$ cat config.mk
export PLATFORM = ihp-sg13g2
export DESIGN_NAME = reduce_accum_bram
export DESIGN_NICKNAME = d
export VERILOG_FILES = /design/src/rtl/reduce_pkg.sv /design/src/rtl/reduce_sdp_ram.sv /design/src/rtl/reduce_accum_bram.sv
export SDC_FILE = /design/constraint.sdc
export NUM_CORES = 1
export LEC_CHECK = 0
export CORE_MARGIN = 17
export CORE_UTILIZATION = 35
export CTS_BUF_LIST = sg13g2_buf_16
export CTS_CLUSTER_DIAMETER = 30
export DETAILED_ROUTE_END_ITERATION = 16
export DONT_BUFFER_PORTS = 1
export HOLD_SLACK_MARGIN = 0.03
export PLACE_DENSITY_LB_ADDON = 0.05
export SYNTH_ARGS = -nofsm -noshare
export SYNTH_HDL_FRONTEND = slang
export SYNTH_SLANG_ARGS = --single-unit
$ cat constraint.sdc
create_clock -name i_clk -period 3.7 [get_ports i_clk]
set_input_delay 0.37 -clock i_clk [delete_from_list [all_inputs] [get_ports i_clk]]
set_output_delay 0.37 -clock i_clk [all_outputs]
set_load 0.02 [all_outputs]
$ cat src/rtl/reduce_pkg.sv
// Shared constants for the reduce-stage accumulator.
// Combine modes and clear-sweep FSM encoding.
package reduce_pkg;

  localparam int REDUCE_MODE_ADD = 0;
  localparam int REDUCE_MODE_MAX = 1;

  typedef enum logic {
    ST_CLEAR = 1'b0,
    ST_IDLE  = 1'b1
  } reduce_state_t;

endpackage

$ cat src/rtl/reduce_sdp_ram.sv
// Simple dual-port RAM: one write port,
// one registered read port with enable.
module reduce_sdp_ram #(
  parameter int C_WIDTH     = 32,
  parameter int C_LOG_DEPTH = 4
) (
  input  logic                   i_clk,
  input  logic                   i_rst,
  input  logic                   i_we,
  input  logic [C_LOG_DEPTH-1:0] i_waddr,
  input  logic [C_WIDTH-1:0]     i_wdata,
  input  logic                   i_re,
  input  logic [C_LOG_DEPTH-1:0] i_raddr,
  output logic [C_WIDTH-1:0]     o_rdata
);

  localparam int C_DEPTH = 1 << C_LOG_DEPTH;

  logic [C_WIDTH-1:0] mem [C_DEPTH];

  // write port; no reset, contents zeroed by the sweep
  always_ff @(posedge i_clk) begin
    if (i_we) mem[i_waddr] <= i_wdata;
  end

  // read port returns pre-write data on a same-edge collision
  always_ff @(posedge i_clk) begin
    if (i_rst)     o_rdata <= '0;
    else if (i_re) o_rdata <= mem[i_raddr];
  end

endmodule

$ cat src/rtl/reduce_accum_bram.sv
// Key-indexed accumulator RAM with RMW forwarding,
// host read port and a post-reset / on-demand clear sweep.
module reduce_accum_bram
  import reduce_pkg::*;
#(
  parameter int C_WIDTH     = 32,
  parameter int C_DIN_WIDTH = 16,
  parameter int C_LOG_DEPTH = 4,
  parameter int C_MODE      = 0,
  parameter int C_SAT       = 1
) (
  input  logic                   i_clk,
  input  logic                   i_rst,
  input  logic                   i_upd_valid,
  input  logic [C_LOG_DEPTH-1:0] i_upd_key,
  input  logic [C_DIN_WIDTH-1:0] i_upd_data,
  output logic                   o_upd_ready,
  input  logic                   i_clr,
  output logic                   o_busy,
  input  logic                   i_ce,
  input  logic [C_LOG_DEPTH-1:0] i_raddr,
  output logic [C_WIDTH-1:0]     o_rdata,
  output logic                   o_rvalid,
  output logic                   o_sat,
  output logic                   o_err
);

  localparam int C_DEPTH = 1 << C_LOG_DEPTH;
  localparam logic [C_LOG_DEPTH-1:0] C_LAST =
    C_LOG_DEPTH'(C_DEPTH - 1);

  reduce_state_t state;
  reduce_state_t state_nx;

  logic [C_LOG_DEPTH-1:0] cnt;
  logic                   sweep_we;

  logic                   accept;
  logic                   s1_vld;
  logic [C_LOG_DEPTH-1:0] s1_key;
  logic [C_DIN_WIDTH-1:0] s1_data;

  logic                   wb_vld;
  logic [C_LOG_DEPTH-1:0] wb_key;
  logic [C_WIDTH-1:0]     wb_val;

  logic [C_WIDTH-1:0]     ram_q;
  logic [C_WIDTH-1:0]     old_val;
  logic [C_WIDTH-1:0]     din_ext;
  logic [C_WIDTH:0]       sum;
  logic                   carry;
  logic [C_WIDTH-1:0]     new_val;

  logic                   ram_we;
  logic [C_LOG_DEPTH-1:0] ram_waddr;
  logic [C_WIDTH-1:0]     ram_wdata;

  assign o_busy      = (state == ST_CLEAR);
  assign o_upd_ready = (state == ST_IDLE) & ~i_clr;
  assign accept      = i_upd_valid & o_upd_ready;

  // state register; reset restarts the sweep
  always_ff @(posedge i_clk) begin
    if (i_rst) state <= ST_CLEAR;
    else       state <= state_nx;
  end

  // next state and sweep write strobe
  always_comb begin
    state_nx = state;
    sweep_we = 1'b0;
    unique case (1'b1)
      (state == ST_CLEAR): begin
        sweep_we = 1'b1;
        if (cnt == C_LAST) state_nx = ST_IDLE;
      end
      (state == ST_IDLE): begin
        if (i_clr) state_nx = ST_CLEAR;
      end
      default: ;
    endcase
  end

  // sweep index; wraps to 0 ready for the next sweep
  always_ff @(posedge i_clk) begin
    if (i_rst)         cnt <= '0;
    else if (sweep_we) cnt <= cnt + 1'b1;
  end

  // S1 capture and write-back forwarding registers
  always_ff @(posedge i_clk) begin
    if (i_rst) begin
      s1_vld <= 1'b0;
      wb_vld <= 1'b0;
    end else begin
      s1_vld <= accept;
      wb_vld <= s1_vld;
    end
    if (accept) begin
      s1_key  <= i_upd_key;
      s1_data <= i_upd_data;
    end
    wb_key <= s1_key;
    wb_val <= new_val;
  end

  // combine: forward last write when RAM read is stale
  always_comb begin
    old_val = ram_q;
    if (wb_vld && (wb_key == s1_key)) old_val = wb_val;
    din_ext = C_WIDTH'(s1_data);
    sum     = {1'b0, old_val} + {1'b0, din_ext};
    carry   = sum[C_WIDTH];
    new_val = sum[C_WIDTH-1:0];
    if (C_MODE == REDUCE_MODE_MAX) begin
      carry   = 1'b0;
      new_val = (din_ext > old_val) ? din_ext : old_val;
    end else if (carry && (C_SAT != 0)) begin
      new_val = '1;
    end
  end

  // write mux: a pending update wins over the sweep
  always_comb begin
    ram_we    = s1_vld | sweep_we;
    ram_waddr = cnt;
    ram_wdata = '0;
    if (s1_vld) begin
      ram_waddr = s1_key;
      ram_wdata = new_val;
    end
  end

  // sticky overflow and dropped-update flags
  always_ff @(posedge i_clk) begin
    if (i_rst) begin
      o_sat <= 1'b0;
      o_err <= 1'b0;
    end else begin
      if (s1_vld && carry)              o_sat <= 1'b1;
      if (i_upd_valid && !o_upd_ready) o_err <= 1'b1;
    end
  end

  // host read valid follows the sampled enable
  always_ff @(posedge i_clk) begin
    if (i_rst) o_rvalid <= 1'b0;
    else       o_rvalid <= i_ce;
  end

  reduce_sdp_ram #(
    .C_WIDTH     (C_WIDTH),
    .C_LOG_DEPTH (C_LOG_DEPTH)
  ) u_ram_rmw (
    .i_clk   (i_clk),
    .i_rst   (i_rst),
    .i_we    (ram_we),
    .i_waddr (ram_waddr),
    .i_wdata (ram_wdata),
    .i_re    (1'b1),
    .i_raddr (i_upd_key),
    .o_rdata (ram_q)
  );

  reduce_sdp_ram #(
    .C_WIDTH     (C_WIDTH),
    .C_LOG_DEPTH (C_LOG_DEPTH)
  ) u_ram_host (
    .i_clk   (i_clk),
    .i_rst   (i_rst),
    .i_we    (ram_we),
    .i_waddr (ram_waddr),
    .i_wdata (ram_wdata),
    .i_re    (i_ce),
    .i_raddr (i_raddr),
    .o_rdata (o_rdata)
  );

endmodule

Yosys cells after proc, flatten, opt, wreduce, memory -nomap -nowiden
Memories as Yosys holds them, arrays and structs flattened. A register that Yosys moved wholly into a read port is not among the register bits.
Index checks and enable logic that the tools add are counted.
{ "totals": {"regBits": 66, "ram_bits": 1024, "input_bits": 29, "output_inout_bits": 37, "wordCells": 36, "mem_count": 2} }
{ "op_classes": {"addsub": 2, "eq_ne": 2, "n_mux": 10, "bitwise_logic": 5, "reduce_logical": 4} }
{ "memory_table": {"columns": ["memory", "words", "word_bits", "read_ports", "rd_clocked_by_memory_dff", "wr", "line", "source"], "rows": [
  ["u_ram_host.mem", 16, 32, 1, 1, 1, "reduce_sdp_ram.sv:19", "logic [C_WIDTH-1:0] mem [C_DEPTH];"],
  ["u_ram_rmw.mem", 16, 32, 1, 1, 1, "reduce_sdp_ram.sv:19", null]
]} }
{ "op_table": {"columns": ["op", "count"], "rows": [
  ["$mux W32", 3],
  ["$add A32 B16 Y33", 1],
  ["$mux W1", 5],
  ["$add A4 B1 Y4 const B", 1],
  ["$eq A4 B4 Y1", 1],
  ["$eq A4 B4 Y1 const B", 1],
  ["$mux W4", 1],
  ["$logic_and A1 B1 Y1", 3],
  ["$and A1 B1 Y1", 2],
  ["$not A1 Y1", 2],
  ["$pmux W1 S2", 1],
  ["$logic_not A1 Y1", 1],
  ["$or A1 B1 Y1", 1]
]} }

Logic depth before layout (Yosys ltp)
Gate-level depths: netlist of run 1.
{ "depth": {"depth_word": 6, "ltp_mapped": 21} }

Modules after synthesis
From an unflattened synthesis of run 1, not the netlist that was laid out.
{ "hier_totals": {"cells_unflattened": 4436, "hier_area_um2": 104144.7} }
{ "modules_own_cells": {"columns": ["module", "n_inst", "cells_each", "area_per_inst_um2"], "rows": [
  ["reduce_sdp_ram (u_ram_rmw)", 1, 1969, 48021.0],
  ["reduce_sdp_ram (u_ram_host)", 1, 1940, 47906.4],
  ["reduce_accum_bram", 1, 527, 8217.3]
]} }

Least setup slack after synthesis of run 1
Ideal clock, no wire load.
{ "synth_timing": {"kind": "flip-flop to flip-flop", "start": "reg s1_key[0]", "end": "mem u_ram_host.mem[11][16]", "arrival_ns": 2.346, "required_ns": 3.582, "slack_ns": 1.236, "stages_incl_launch_ff": 19, "path_buffers": 7, "period_less_slack_ns": 2.464, "cell_sequence": "dfrbpq_1 buf_16 xor2_1 or3_1 buf_8 buf_16 o21ai_1 a21oi_2 or4_1 and3_2 buf_8 a221oi_1 buf_4 or3_1 nand4_1 a221oi_1 buf_8 buf_16 mux2_1"} }
{ "synth_between": {"elab_chain_cells": 6, "word_cells_on_any_way": 7, "cone_classes": "add/sub (1); eq/ne (1); mux (4); reduce/logical (1)"} }
{ "synth_rtl": {"columns": ["item", "line", "source"], "rows": [
  ["from (decl)", "reduce_accum_bram.sv:40", "logic [C_LOG_DEPTH-1:0] s1_key;"],
  ["from (signal assigned)", "reduce_accum_bram.sv:100", "s1_key <= i_upd_key;"],
  ["$eq A4 B4 Y1", "reduce_accum_bram.sv:110", "if (wb_vld && (wb_key == s1_key)) old_val = wb_val;"],
  ["$logic_and A1 B1 Y1", "reduce_accum_bram.sv:110", null],
  ["$mux W32", "reduce_accum_bram.sv:110", null],
  ["$add A32 B16 Y33", "reduce_accum_bram.sv:112", "sum = {1'b0, old_val} + {1'b0, din_ext};"],
  ["$mux W32", "reduce_accum_bram.sv:118", "end else if (carry && (C_SAT != 0)) begin"],
  ["$mux W32", "reduce_accum_bram.sv:128", "if (s1_vld) begin"],
  ["to (decl)", "reduce_sdp_ram.sv:19", null]
]} }
Parallel ways exist; a longest one is shown, timed or not.

Worst setup path after layout of run 1
{ "layout_timing": {"start": "reg s1_key[3]", "end": "mem u_ram_rmw.mem[12][22]"} }
{ "layout_between": {"elab_chain_cells": 6, "word_cells_on_any_way": 7, "cone_classes": "add/sub (1); eq/ne (1); mux (4); reduce/logical (1)"} }
{ "layout_rtl": {"columns": ["item", "line"], "rows": [
  ["$eq A4 B4 Y1", "reduce_accum_bram.sv:110"],
  ["$logic_and A1 B1 Y1", "reduce_accum_bram.sv:110"],
  ["$mux W32", "reduce_accum_bram.sv:110"],
  ["$add A32 B16 Y33", "reduce_accum_bram.sv:112"],
  ["$mux W32", "reduce_accum_bram.sv:118"],
  ["$mux W32", "reduce_accum_bram.sv:128"],
  ["to (decl)", "reduce_sdp_ram.sv:19"]
]} }
Parallel ways exist; a longest one is shown, timed or not.

==> results of run 1 <==
cell usage after synthesis, drive strengths merged (17+ instances only):
cell    instances
dfrbpq        642
buf           378
nand2         337
o21ai         337
mux4          320
mux2          244
a21oi         116
nor2           99
nand3          69
nor2b          69
nor3           53
inv            45
nor4           42
a22oi          37
and2           32
and4           28
nand2b         17
or2            17
cells by family after synthesis:
kind of cell,share of synthesized area
buffers and inverters,0.06424
XOR/XNOR,0.006312
multiplexers,0.2581
AND/OR/NAND/NOR,0.1076
other,0.0001127
AO/OA/AOI/OAI,0.07518
flip-flops,0.4884
registers in the layout, summed over array words and instances (netlist names), 4 cells and up:
name and flops:
u_ram_rmw.mem 480, u_ram_host.mem 32, u_ram_host.o_rdata 32, u_ram_rmw.o_rdata 32, wb_val 32, s1_data 16
cnt 4, s1_key 4, wb_key 4
cell usage in the layout, fill, tap and decap left out, types with 2 or more instances in the layout:
cell           count
buf_4              3
nand2b_1          17
buf_16           337
inv_2             47
xor2_1            13
dfrbpq_1         642
mux4_1           320
nor2_1            98
and4_1            28
a22oi_1           37
nand4_1           10
nand3b_1          16
a21oi_2            5
inv_1            125
a21o_1             9
mux2_1           244
nor4_1            39
nor3_2             3
nor4_2             3
or3_1              3
and3_1             5
dlygate4sd3_1     21
a221oi_1          13
nand2_2            2
nand3_1           69
or4_1              6
a21oi_1          111
inv_4              4
xnor2_1           15
and2_1            32
or2_1             17
buf_1            234
buf_2             20
nand2_1          335
nor2b_1           69
nor3_1            50
o21ai_1          337
tiehi            642
power by group through the flow:
stage / clock network (mW) / registers (mW) / logic (mW)
after global placement: 0 / 9.78 / 0.865
after CTS: 17.5 / 9.72 / 0.892
after detailed placement: 0 / 9.78 / 0.872
final: 17.5 / 9.72 / 0.861
after floorplan: 0 / 9.74 / 0.852
after global routing: 18.0 / 9.73 / 0.974
repair_timing:
item                                    CTS  global route
setup buffers                             0             4
hold endpoints to repair                 24             0
endpoints found under the setup margin    0            92
hold buffers                             21             0
resized for setup                         0             3
metal layers:
layer   vias up  track usage  routed length (µm)
Metal4        2    0.0008470                3057
Metal2    12150       0.2290               84880
Metal3      467       0.1738               79940
Metal1    12950            -                   -
Metal5        -            0                  49
worst min path at each step:
stage	endpoint	slack, ns
after floorplan	wb_key[2]	0.20
after global placement	wb_key[3]	0.26
after detailed placement	wb_key[0]	0.27
after CTS	u_ram_host.o_rdata[3]	0.03
after global routing	u_ram_host.o_rdata[3]	0.04
final	u_ram_host.o_rdata[2]	0.05
worst max-delay path: cells and delay by family (launching register included):
| family | cells | cell delay, ns |
|---|---|---|
| compound gates | 2 | 0.26 |
| xor+xnor | 2 | 0.36 |
| buf+inv | 3 | 0.62 |
| flops | 1 | 0.25 |
| simple gates | 7 | 1.75 |
stage by stage:
stage                     instances  utilization
after floorplan                3615            -
after global placement         3489       0.3694
after detailed placement       3489       0.3694
after CTS                      3978       0.4600
after global routing           3983       0.4603
final                          3983       0.4603
layout make-up:
class / count / area [µm²]
fillers: 10120 / 97930
clock inverters: 131 / 820.1
inverters: 45 / 244.9
multi-input cells: 1908 / 28810
tie cells: 642 / 4659
flip-flops and latches: 642 / 31450
clock buffers: 337 / 15290
repair buffers: 278 / 2266
==> results.md, run 1 <==
Placement:
- The count of port buffers added during placement is 0.
- Routability-driven placement finished with a final weighted congestion of 0.4560.
- The placed cell area is between 60000 and 70000 µm².
- Summed over all nets, the half-perimeter wirelength after detailed placement is between 100000 and 150000 µm.
- The post-placement worst setup slack is 0.2990 ns.

Run:
- The reported max-cap violation count is 0.

Floorplan:
- The number of primary I/O pins is 66.
- The floorplan step defined a die boundary enclosing between 200000 and 250000 µm².
- The core region area is ~180000 µm².
- The die span in y is roughly 460 µm.
- The number of well taps is 0.
- The initial utilization of the core area, before any placement, comes to 0.3549.
- In this run the core area contains between 100 and 150 standard-cell rows.
- Measured along the x axis, the die boundary spans about 460 µm.

Detailed routing:
- The detailed router finished its first iteration with 1321 violations.
- The remaining routing DRC violations is 0.
- The detail-routed via count per cell is ~6.4.
- The final routed wirelength across all metal layers is between 150000 and 200000 µm.
- Dividing the detail-routed wire length by the instance count gives 42.16 µm.
- The number of detailed-route iterations in the first pass is 5.
- In this run the remaining antenna-violating nets after routing total 0.
- The count of vias placed by the detailed router is between 20000 and 30000.

GRT:
- The via count of the first global-routing pass is around 27000.
- The total congestion overflow is 0.
- The largest net degree at the start of global routing is between 100 and 150.
- The first global-routing pass estimated 237000 µm of wire.
- The total global routing track utilization is 0.09976.
- The number of antenna violations at the first check in global routing was 1.

STA:
- On the final layout, the worst clock skew is about 0.012 ns.
- Setup repair after global routing left no endpoint under its margin.
- The final worst-path setup slack is roughly 0.32 ns.
- The tightest hold path in the finished design has a slack of 0.05403 ns.
- The max-fanout violation count came to 1.
- The final critical delay including setup and external delays is between 3 and 4 ns.
- In this run the tightest slew margin relative to its limit is 0.7172.
- The hold violation count in the final report is 0.
- For the final routed database, the setup TNS stands at 0 ns.
- The number of setup violations in the final report is 0.
- Timing would allow up to about 0.30 GHz.
- The max-slew violation total from the final report is 0.
- The fraction of the cycle the final worst path needs is 0.9139.
- For the pin with the worst max-slew slack, the measured transition is 0.7090 ns.

Critical path:
- The origin of the worst setup path is s1_key[3].
- Measured in cells, the most critical reg-to-reg path has a length of 14.
- The classification of the worst setup path is reg2reg.
- The slowest stage of the critical path is the nor2_1 cell.
- The worst register-to-register path ends at u_ram_rmw.mem[12][22].
- The critical path capture point is u_ram_rmw.mem[12][22].
- Data arrives at the worst endpoint at approximately 3.7 ns.
- The launching point of the worst reg2reg path is s1_key[3].
- The library cell appearing most often on the critical path is buf_1.
- The endpoint kind of the worst setup timing path is a flip-flop.
- The slack of the worst reg-to-reg path is about 0.32 ns.
- The required time at the worst-slack endpoint is roughly 4 ns.
- The signal on the critical path passes through xor2_1, or3_1, buf_1, buf_1, o21ai_1, nand4_1, nor4_2, and4_1, or4_1, nand3_1, xnor2_1, nor2_1, buf_1, o21ai_1.
- The highest fanout seen on the critical path is 8.
- In this design, the stage delay of the slowest critical-path cell is roughly 0.38 ns.
- The startpoint type of the worst setup path is a flip-flop.

Clocking:
- The number of buffers between clock root and the deepest sink is 4.
- The cell sitting at the root of the clock tree is a buf_16.
- The maximum level of the CTS H-tree is 6.
- TritonCTS built the clock tree.
- The clock transition time at the flip-flop clock pins of the worst setup and hold paths is around 0.02 ns.
- The number of buffers added by the clock tree synthesis step is approximately 320.
- The clock latency on the worst-skew pair is 0.42 ns.
- The CTS sink count is ~640.

Cells and area:
- The share of layout cells above drive strength 1 is 0.1070.
- At the end of the flow, the number of nets in the layout was just under 4000.
- The area growth from synthesis to layout is 29.72%.
- 0 antenna diodes ended up in the layout.
- The finished cells cover between 80000 and 90000 µm².

Worst hold path:
- In this run the most critical hold path is launched from i_rst.
- The tightest min-delay check is of the in2reg type.
- Counting instances, the worst hold path has a depth of 1.

Power:
- The leakage power total is 6813 nW.
- The share of power burned in the clock network is 0.623.
- Of the total power, the share spent switching nets is 0.1635.
- After layout, the design draws a total of 28.07 mW.
- The switching component of the power is 4.590 mW.
- The worst supply voltage drop on vdd is 0.006457 V.
- Dividing total power by cell area gives a power density of between 300 and 400 nW/µm².
- Cell internal power was estimated by the tool at between 20 and 25 mW.
- The share of total power dissipated in combinational logic is 0.031.
- The share of total power dissipated in sequential elements is 0.346.

Yosys:
- The biggest area consumer among synthesized cells is dfrbpq_1.
- The area share of the largest cell type after synthesis is 0.4884.
- The cell area after synthesis is ~64000 µm².
- In this run, distinct cell masters in the synthesized netlist total 38.
- Each instance of the synthesized netlist takes up on average between 20 and 25 µm².
- The synthesis warning total is 1.
- In the synthesized netlist the dominant register cell turns out to be dfrbpq_1.
- The cell count after synthesis came out at between 2000 and 3000.
- The share of the Yosys chip area taken by registers is 0.4884.
- In this run, synthesis produced a sequential element count of ~640.
- Sorting the synthesized cells by area gives the leading types as dfrbpq_1 (49%), mux4_1 (19%), mux2_1 (6.9%).

Outcome:
- The checks that failed: fanout limit.
- The flow ran to the end, but the final reports show violations.
Note: power is estimated with default switching activity, not from simulation.
==> inputs of run 2 (changes only) <==
GPL_TIMING_DRIVEN = 0   (was unset)
==> run 2 against run 1 <==
  * Worst hold slack improved by 0.084 ns
  * Combinational power rose by 53%
  * Critical endpoint is now u_ram_rmw.mem[5][23]
  * Critical path depth rose by 10
  * Clock skew rose by 0.0018 ns
  * The run still ends with fanout limit unresolved
  * Core utilization rose by 2.1 points
  * Fmax fell by 5.0%
  * Sequential share of layout area fell by 1.6 points
  * Routed wire length rose by 33%
  * Count of clock-buffer cells in the layout did not move
  * Via count rose by 13%
  * Non-clock buffer count rose by 370
  * Die area did not move
==> results.md, run 2 (synthesis results as in run 1) <==
Critical path:
- The cell that appears most often on the critical path is buf_4.
- The cell type of the slowest stage on the worst timing path is buf_1.
- The required time at the worst-slack endpoint is about 4.0 ns.
- Of all nets on the critical path, the largest fanout is 8.
- The classification of the worst setup path is reg2reg.
- STA classifies the critical path endpoint as a flip-flop.
- The critical path goes through buf_8, xnor2_1, nand2_1, buf_4, buf_4, buf_1, or4_1, nand4_1, buf_2, nor4_2, and4_1, buf_8, o21ai_1, buf_4, a21oi_2, nand2_2, buf_4, buf_8, buf_2, a21o_1, buf_4, buf_8, buf_1, o21ai_1.
- In this design, the stage delay of the slowest critical-path cell is about 0.25 ns.
- The arrival time of data at the critical path endpoint is 3.84 ns.
- STA classifies the critical path startpoint as a flip-flop.

Placement:
- The count of port buffers added during placement is 0.
- Routability-driven placement finished with a final weighted congestion of 0.4933.
- The placed instances occupy a cell area of about 71000 µm².
- The number of placed instances with taps included is between 3000 and 4000.
- The half-perimeter wire length after placement is 177200 µm.
- The post-placement worst setup slack is -0.6268 ns.

Cells and area:
- Ranked by flip-flop count, first place goes to u_ram_rmw.mem.
- The flip-flop count of the largest register, all copies and words added is 480.
- Measured on the finished design, the core utilization comes to 0.4810.
- In the final layout, the multi-input gates occupy between 20000 and 30000 µm².
- The area growth from synthesis to layout is 35.56%.
- Leaving out fill and tap cells, the most frequent cells in the layout are dfrbpq_1 (642), tiehi (642), buf_1 (497).
- The finished cells cover between 80000 and 90000 µm².
- The number of nets in the finished design is 4224.
- Counting the fill cells in the layout gives approximately 10000.
- The post-layout instance count excluding filler cells is roughly 4300.
- In the final layout, flip-flops and latches occupy between 30000 and 40000 µm².
- In the final layout, the share of cells above drive strength 1 is 0.1255.

Clocking:
- The clock transition time at the flip-flop clock pins of the worst setup and hold paths is around 0.020 ns.
- TritonCTS built the clock tree.
- The clock latency on the worst-skew pair is around 0.43 ns.
- For this design, the sink count on the clock tree is about 640.
- The root buffer cell is buf_16.
- The number of buffers between clock root and the deepest sink is 4.
- The number of buffers added by the clock tree synthesis step is about 300.
- The maximum level of the CTS H-tree is 6.

GRT:
- Across every metal layer, demand over resource in global routing totals 0.1315.
- For this run the aggregate overflow at the end of global routing stands at 0.
- The wire length of the first global-routing pass is 295400 µm.
- The via count of the first global-routing pass came to slightly below 30000.
- The largest net degree at the start of global routing is 17.
- The number of antenna violations at the first check in global routing is 7.

Run:
- The tool flagged a number of max-cap violations equal to 0.

STA:
- For this run, the top clock speed supported by timing is about 0.28 GHz.
- Across all setup checks in the final design, the least slack found is about 0.14 ns.
- Clock skew on the completed layout was measured at 0.01340 ns.
- The accumulated negative setup slack is 0 ns.
- The headroom to the max-slew limit is 0.6519.
- The hold violation count in the final report is 0.
- The max-fanout violation count is 1.
- The max-slew violation total from the final report is 0.
- The final critical delay including setup and external delays is around 3.6 ns.
- Across all hold checks on the routed design, the worst slack comes to 0.1383 ns.
- The fraction of the cycle the final worst path needs is 0.9620.
- The number of setup violations in the final report is 0.
- The transition time of the tightest slew-check pin is between 0.8 and 0.9 ns.

Floorplan:
- The floorplan step defined a die boundary enclosing 214300 µm².
- Across the placement rows, the number of tap cells is 0.
- The core region area is ~180000 µm².
- In this run the vertical extent of the chip is about 460 µm.
- The number of primary I/O pins is 66.
- The die extent in x is between 400 and 500 µm.
- The starting utilization of the core area is 0.3549.
- The initialized floorplan defines around 110 standard-cell rows.

Detailed routing:
- Dividing the detail-routed via count by the number of cells gives about 6.7.
- The average detailed-routed wire length per instance is a little over 50 µm.
- The pre-antenna-repair detailed-routing pass consisted of 5 iterations.
- The detailed router finished its first iteration with around 2400 violations.
- For this block, the via count after detailed routing is just under 30000.
- The number of nets with antenna violations after routing is 0.
- The remaining routing DRC violations is 0.
- For this block, the routed nets add up to between 200000 and 250000 µm of wire.

Worst hold path:
- The type of the worst min-delay path is in2reg.

Power:
- The worst supply voltage drop on vdd is between 0.01 and 0.015 V.
- The leakage power total is 6605 nW.
- Power comes to 28.58 mW.
- The power density normalized to cell area is 327.4 nW/µm².

Outcome:
- The final reports fail on fanout limit.
- The flow ran to the end, but the final reports show violations.
-- run 2: cell types whose count changed in the layout (fill, tap and decap cells not counted), sizes merged --
cell,change
antennanp,+1
buf,+374
dlygate4sd3,-4
inv,-18
-- run 2: critical path: cells and delay by family, from the launching register on --
kind / cells / cell delay [ns]
compound gates: 4 / 0.55
xor+xnor: 1 / 0.10
buf+inv: 13 / 1.67
flops: 1 / 0.18
simple gates: 6 / 0.86
-- run 2: timing repair --
item                                   in CTS  in global routing
endpoints found under the hold margin      17                  0
setup buffers                               7                 13
setup endpoints to repair                 346                155
gates resized for setup                    15                 11
pin swaps                                   6                 14
hold buffers                               17                  0
-- run 2: per-layer routing --
| layer | vias up | wire length [µm] | track usage |
|---|---|---|---|
| Metal1 | 13740 | - | - |
| Metal2 | 13840 | 107100 | 0.3060 |
| Metal3 | 1313 | 99000 | 0.2136 |
| Metal4 | 71 | 15550 | 0.01530 |
| Metal5 | - | 1097 | 0.001005 |
-- run 2: final timing paths --
check	from	to	slack [ns]	cells past startpoint
worst max-delay path	s1_key[1]	u_ram_rmw.mem[5][23]	0.14	24
worst min-delay path	i_clr	state	0.14	2
worst max register to register	s1_key[1]	u_ram_rmw.mem[5][23]	0.14	24
worst min register to register	s1_key[2]	wb_key[2]	0.20	0
-- run 2: report_power, final --
group	total [mW]	internal [mW]	switching, mW
clock network	17.6	13.3	4.23
logic	1.32	0.622	0.696
registers	9.71	9.63	0.0829
-- run 2: final cells by class --
type,count,share of cell area
Sequential cell,642,0.3603
Clock buffer,337,0.1751
Buffer,378,0.04465
Multi-Input combinational cell,1908,0.3301
Antenna cell,1,0.00006236
Clock inverter,113,0.008501
Timing Repair Buffer,270,0.02503
Inverter,45,0.002827
Tie cell,642,0.05338
==> inputs of run 3 (changes only) <==
CORE_MARGIN = 30   (was 17)
GPL_TIMING_DRIVEN = unset   (was 0)
==> run 3 against run 2 <==
  * The run still ends with fanout limit unresolved
  * Sequential share of layout area increased by 1.6 points
  * Routed wire length decreased by 24%
  * Total power fell by 1.9%
  * Register-to-register slack gained 0.18 ns
  * Combinational power decreased by 35%
  * Core utilization fell by 2.4 points
  * Fmax grew 5.5%
  * Via count decreased by 12%
==> results.md, run 3 (synthesis results as in run 1) <==
Cells and area:
- Registers take between 30000 and 40000 µm².
- The area growth from synthesis to layout is 29.87%.
- The post-layout instance count excluding filler cells is about 4000.
- Counting the fill cells in the layout gives between 10000 and 15000.
- The final layout contains a little under 4000 nets.
- The count of antenna diodes in the layout is 0.
- Measured on the finished design, the core utilization comes to 0.4568.
- In the layout the commonest cells are dfrbpq_1 (642), tiehi (642), o21ai_1 (337), buf_16 (337), nand2_1 (335).
- The area of the multi-input gates is between 20000 and 30000 µm².
- The share of layout cells above drive strength 1 is 0.1052.
- The register with the most flip-flops in the layout has 480 of them.
- More flip-flops sit in one register than any other, and that register is u_ram_rmw.mem.

STA:
- Setup repair after global routing left no endpoint under its margin.
- The maximum clock frequency is 0.2963 GHz.
- The final hold slack is slightly above 0.04 ns.
- The accumulated negative setup slack is 0 ns.
- The max-slew violation total from the final report came to 0.
- Clock skew on the completed layout was measured at approximately 0.0096 ns.
- The final critical delay including setup and external delays is approximately 3.4 ns.
- Headroom to the max-slew limit came out at 0.6833.
- The number of setup violations in the final report is 0.
- In the finished design, the share of the clock period the worst path needs comes to 0.9123.
- The transition time of the tightest slew-check pin is slightly below 0.8 ns.
- The hold violation count in the final report is 0.
- The max-fanout violation count is 1.

Floorplan:
- The die span in y is between 400 and 500 µm.
- The die covers 239100 µm².
- The core region area is 183100 µm².
- The number of well taps is 0.
- Measured along the x axis, the die boundary spans a little under 500 µm.
- The number of primary I/O pins is between 60 and 70.
- The starting utilization of the core area is 0.3517.
- The placement row count is 113.

Critical path:
- The highest fanout seen on the critical path is 8.
- The number of cells traversed by the worst register-to-register path is 15.
- The worst register-to-register path begins at s1_key[0].
- The worst register-to-register path ends at u_ram_rmw.mem[6][16].
- The most numerous cell type found on the critical path is buf_1.
- The required time at the worst-slack endpoint is roughly 4.0 ns.
- For the worst setup path, the data arrival time is 3.67 ns.
- The worst setup path is launched from a flip-flop.
- The cell type of the slowest stage on the worst timing path is a221oi_1.
- In this run the worst setup path begins at s1_key[0].
- The slack of the worst reg-to-reg path is roughly 0.32 ns.
- The endpoint kind of the worst setup timing path is a flip-flop.
- The classification of the worst setup path is reg2reg.
- Traced cell by cell, the critical path runs through xor2_1, or3_1, buf_1, buf_1, o21ai_1, a221oi_1, or4_1, and3_2, a221oi_1, or3_1, nand4_1, a221oi_1, buf_1, buf_1, mux2_1.
- The largest incremental delay on the critical path is 0.33 ns.

Worst hold path:
- The worst hold path endpoint is u_ram_host.o_rdata[27].
- The number of cells on the worst hold path is 1.
- In this run the most critical hold path is launched from i_rst.
- The type of the worst min-delay path is in2reg.

GRT:
- In the global route stage, overall resource usage came out at 0.09087.
- The number of antenna violations at the first check in global routing is 1.
- The via count of the first global-routing pass is roughly 27000.
- The first global-routing pass estimated roughly 240000 µm of wire.
- The total congestion overflow is 0.
- Entering global routing, the biggest net connects 130 pins.

Clocking:
- The clock tree from TritonCTS is built.
- The number of buffers added by the clock tree synthesis step is around 310.
- The H-tree was split into 6 levels.
- The number of buffers between clock root and the deepest sink is 4.
- The clock reaches the later pin of the worst-skew pair after 0.42 ns.
- The clock transition time at the flip-flop clock pins of the worst setup and hold paths is roughly 0.02 ns.
- The cell sitting at the root of the clock tree is a buf_16.
- Buffers added to address setup during post-CTS repair amount to 0.
- The CTS sink count is roughly 640.

Detailed routing:
- The detail-routed via count per cell is 6.387.
- The Metal4 wire length is between 3000 and 4000 µm.
- The count of nets left with antenna violations once routing finished came out at 0.
- In the detailed route, the total length drawn on Metal3 is roughly 80000 µm.
- For this run, the detailed router's first-pass iteration total came to 7.
- After detailed routing, the number of remaining DRC violations is 0.
- The count of vias placed by the detailed router is around 26000.
- The final routed wirelength across all metal layers is approximately 170000 µm.
- The average detailed-routed wire length per instance is ~42 µm.
- For this block, the initial DRC count from the detailed router was about 1200.
- The post-route Metal2 wirelength is ~86000 µm.

Power:
- The power density normalized to cell area is 335.3 nW/µm².
- The total power is approximately 28 mW.
- The worst supply voltage drop on vdd is 0.009265 V.
- Summed over all cells, the static leakage comes to roughly 6900 nW.

Placement:
- The wire-length estimate of the detail-placed layout is approximately 120000 µm.
- The count of port buffers added during placement is 0.
- The number of placed instances with taps included is around 3500.
- At the end of routability-driven placement, the weighted congestion stood at between 0.4 and 0.5.

Run:
- The reported max-cap violation count is 0.

Outcome:
- The flow ran to the end, but the final reports show violations.
- The checks that failed: fanout limit.
==> run 3: through the flow <==
step | worst slack [ns] | area [µm²]
3_5_place_dp | 0.08732 | 67160
2_1_floorplan | 1.236 | 69050
4_1_cts | 0.07466 | 83600
3_3_place_gp | 0.2961 | 67160
6_report | 0.3247 | 83630
5_1_grt | 0.001630 | 83630
==> run 3: how the worst max path moves through the flow <==
stage	slack, ns	depth (start not counted)	end
3_3_place_gp	0.30	17	u_ram_rmw.mem[8][9]
4_1_cts	0.07	17	u_ram_rmw.mem[8][9]
5_1_grt	0.002	17	u_ram_rmw.mem[10][9]
3_5_place_dp	0.09	17	u_ram_rmw.mem[8][9]
2_1_floorplan	1.24	18	u_ram_host.mem[11][16]
6_report	0.32	15	u_ram_rmw.mem[6][16]
==> run 3: layout make-up <==
| class | count | area share |
|---|---|---|
| Clock buffer | 337 | 0.1828 |
| Tie cell | 642 | 0.05572 |
| Inverter | 45 | 0.002929 |
| Timing Repair Buffer | 292 | 0.02829 |
| Sequential cell | 642 | 0.3761 |
| Clock inverter | 128 | 0.009677 |
| Multi-Input combinational cell | 1908 | 0.3445 |
==> run 3: per-layer routing <==
| metal | global-route usage | up-vias | part of all wire |
|---|---|---|---|
| Metal5 | 0.0004536 | - | 0.0021 |
| Metal4 | 0.001774 | 25 | 0.021 |
| Metal3 | 0.1569 | 491 | 0.47 |
| Metal2 | 0.2089 | 12000 | 0.51 |
| Metal1 | - | 13000 | - |
==> run 3: worst max-delay path, delay by kind of cell, from the launching register on <==
| kind | cells | cell delay, ns |
|---|---|---|
| and+or+nand+nor | 5 | 1.04 |
| buffers and inverters | 4 | 0.84 |
| xor gates and xnor gates | 1 | 0.13 |
| muxes | 1 | 0.14 |
| DFF | 1 | 0.24 |
| AOI/OAI and AO/OA | 4 | 0.85 |
==> run 3: repair_timing <==
item | in CTS | in global routing
hold endpoints to repair | 35 | 0
resized for setup | 0 | 3
hold buffers | 21 | 0
endpoints found under the setup margin | 0 | 175
==> run 3: power breakdown <==
| part | internal (mW) | switching, mW | total (mW) |
|---|---|---|---|
| Combinational | 0.527 | 0.334 | 0.861 |
| Sequential | 9.63 | 0.0905 | 9.72 |
| Clock | 13.3 | 4.13 | 17.5 |
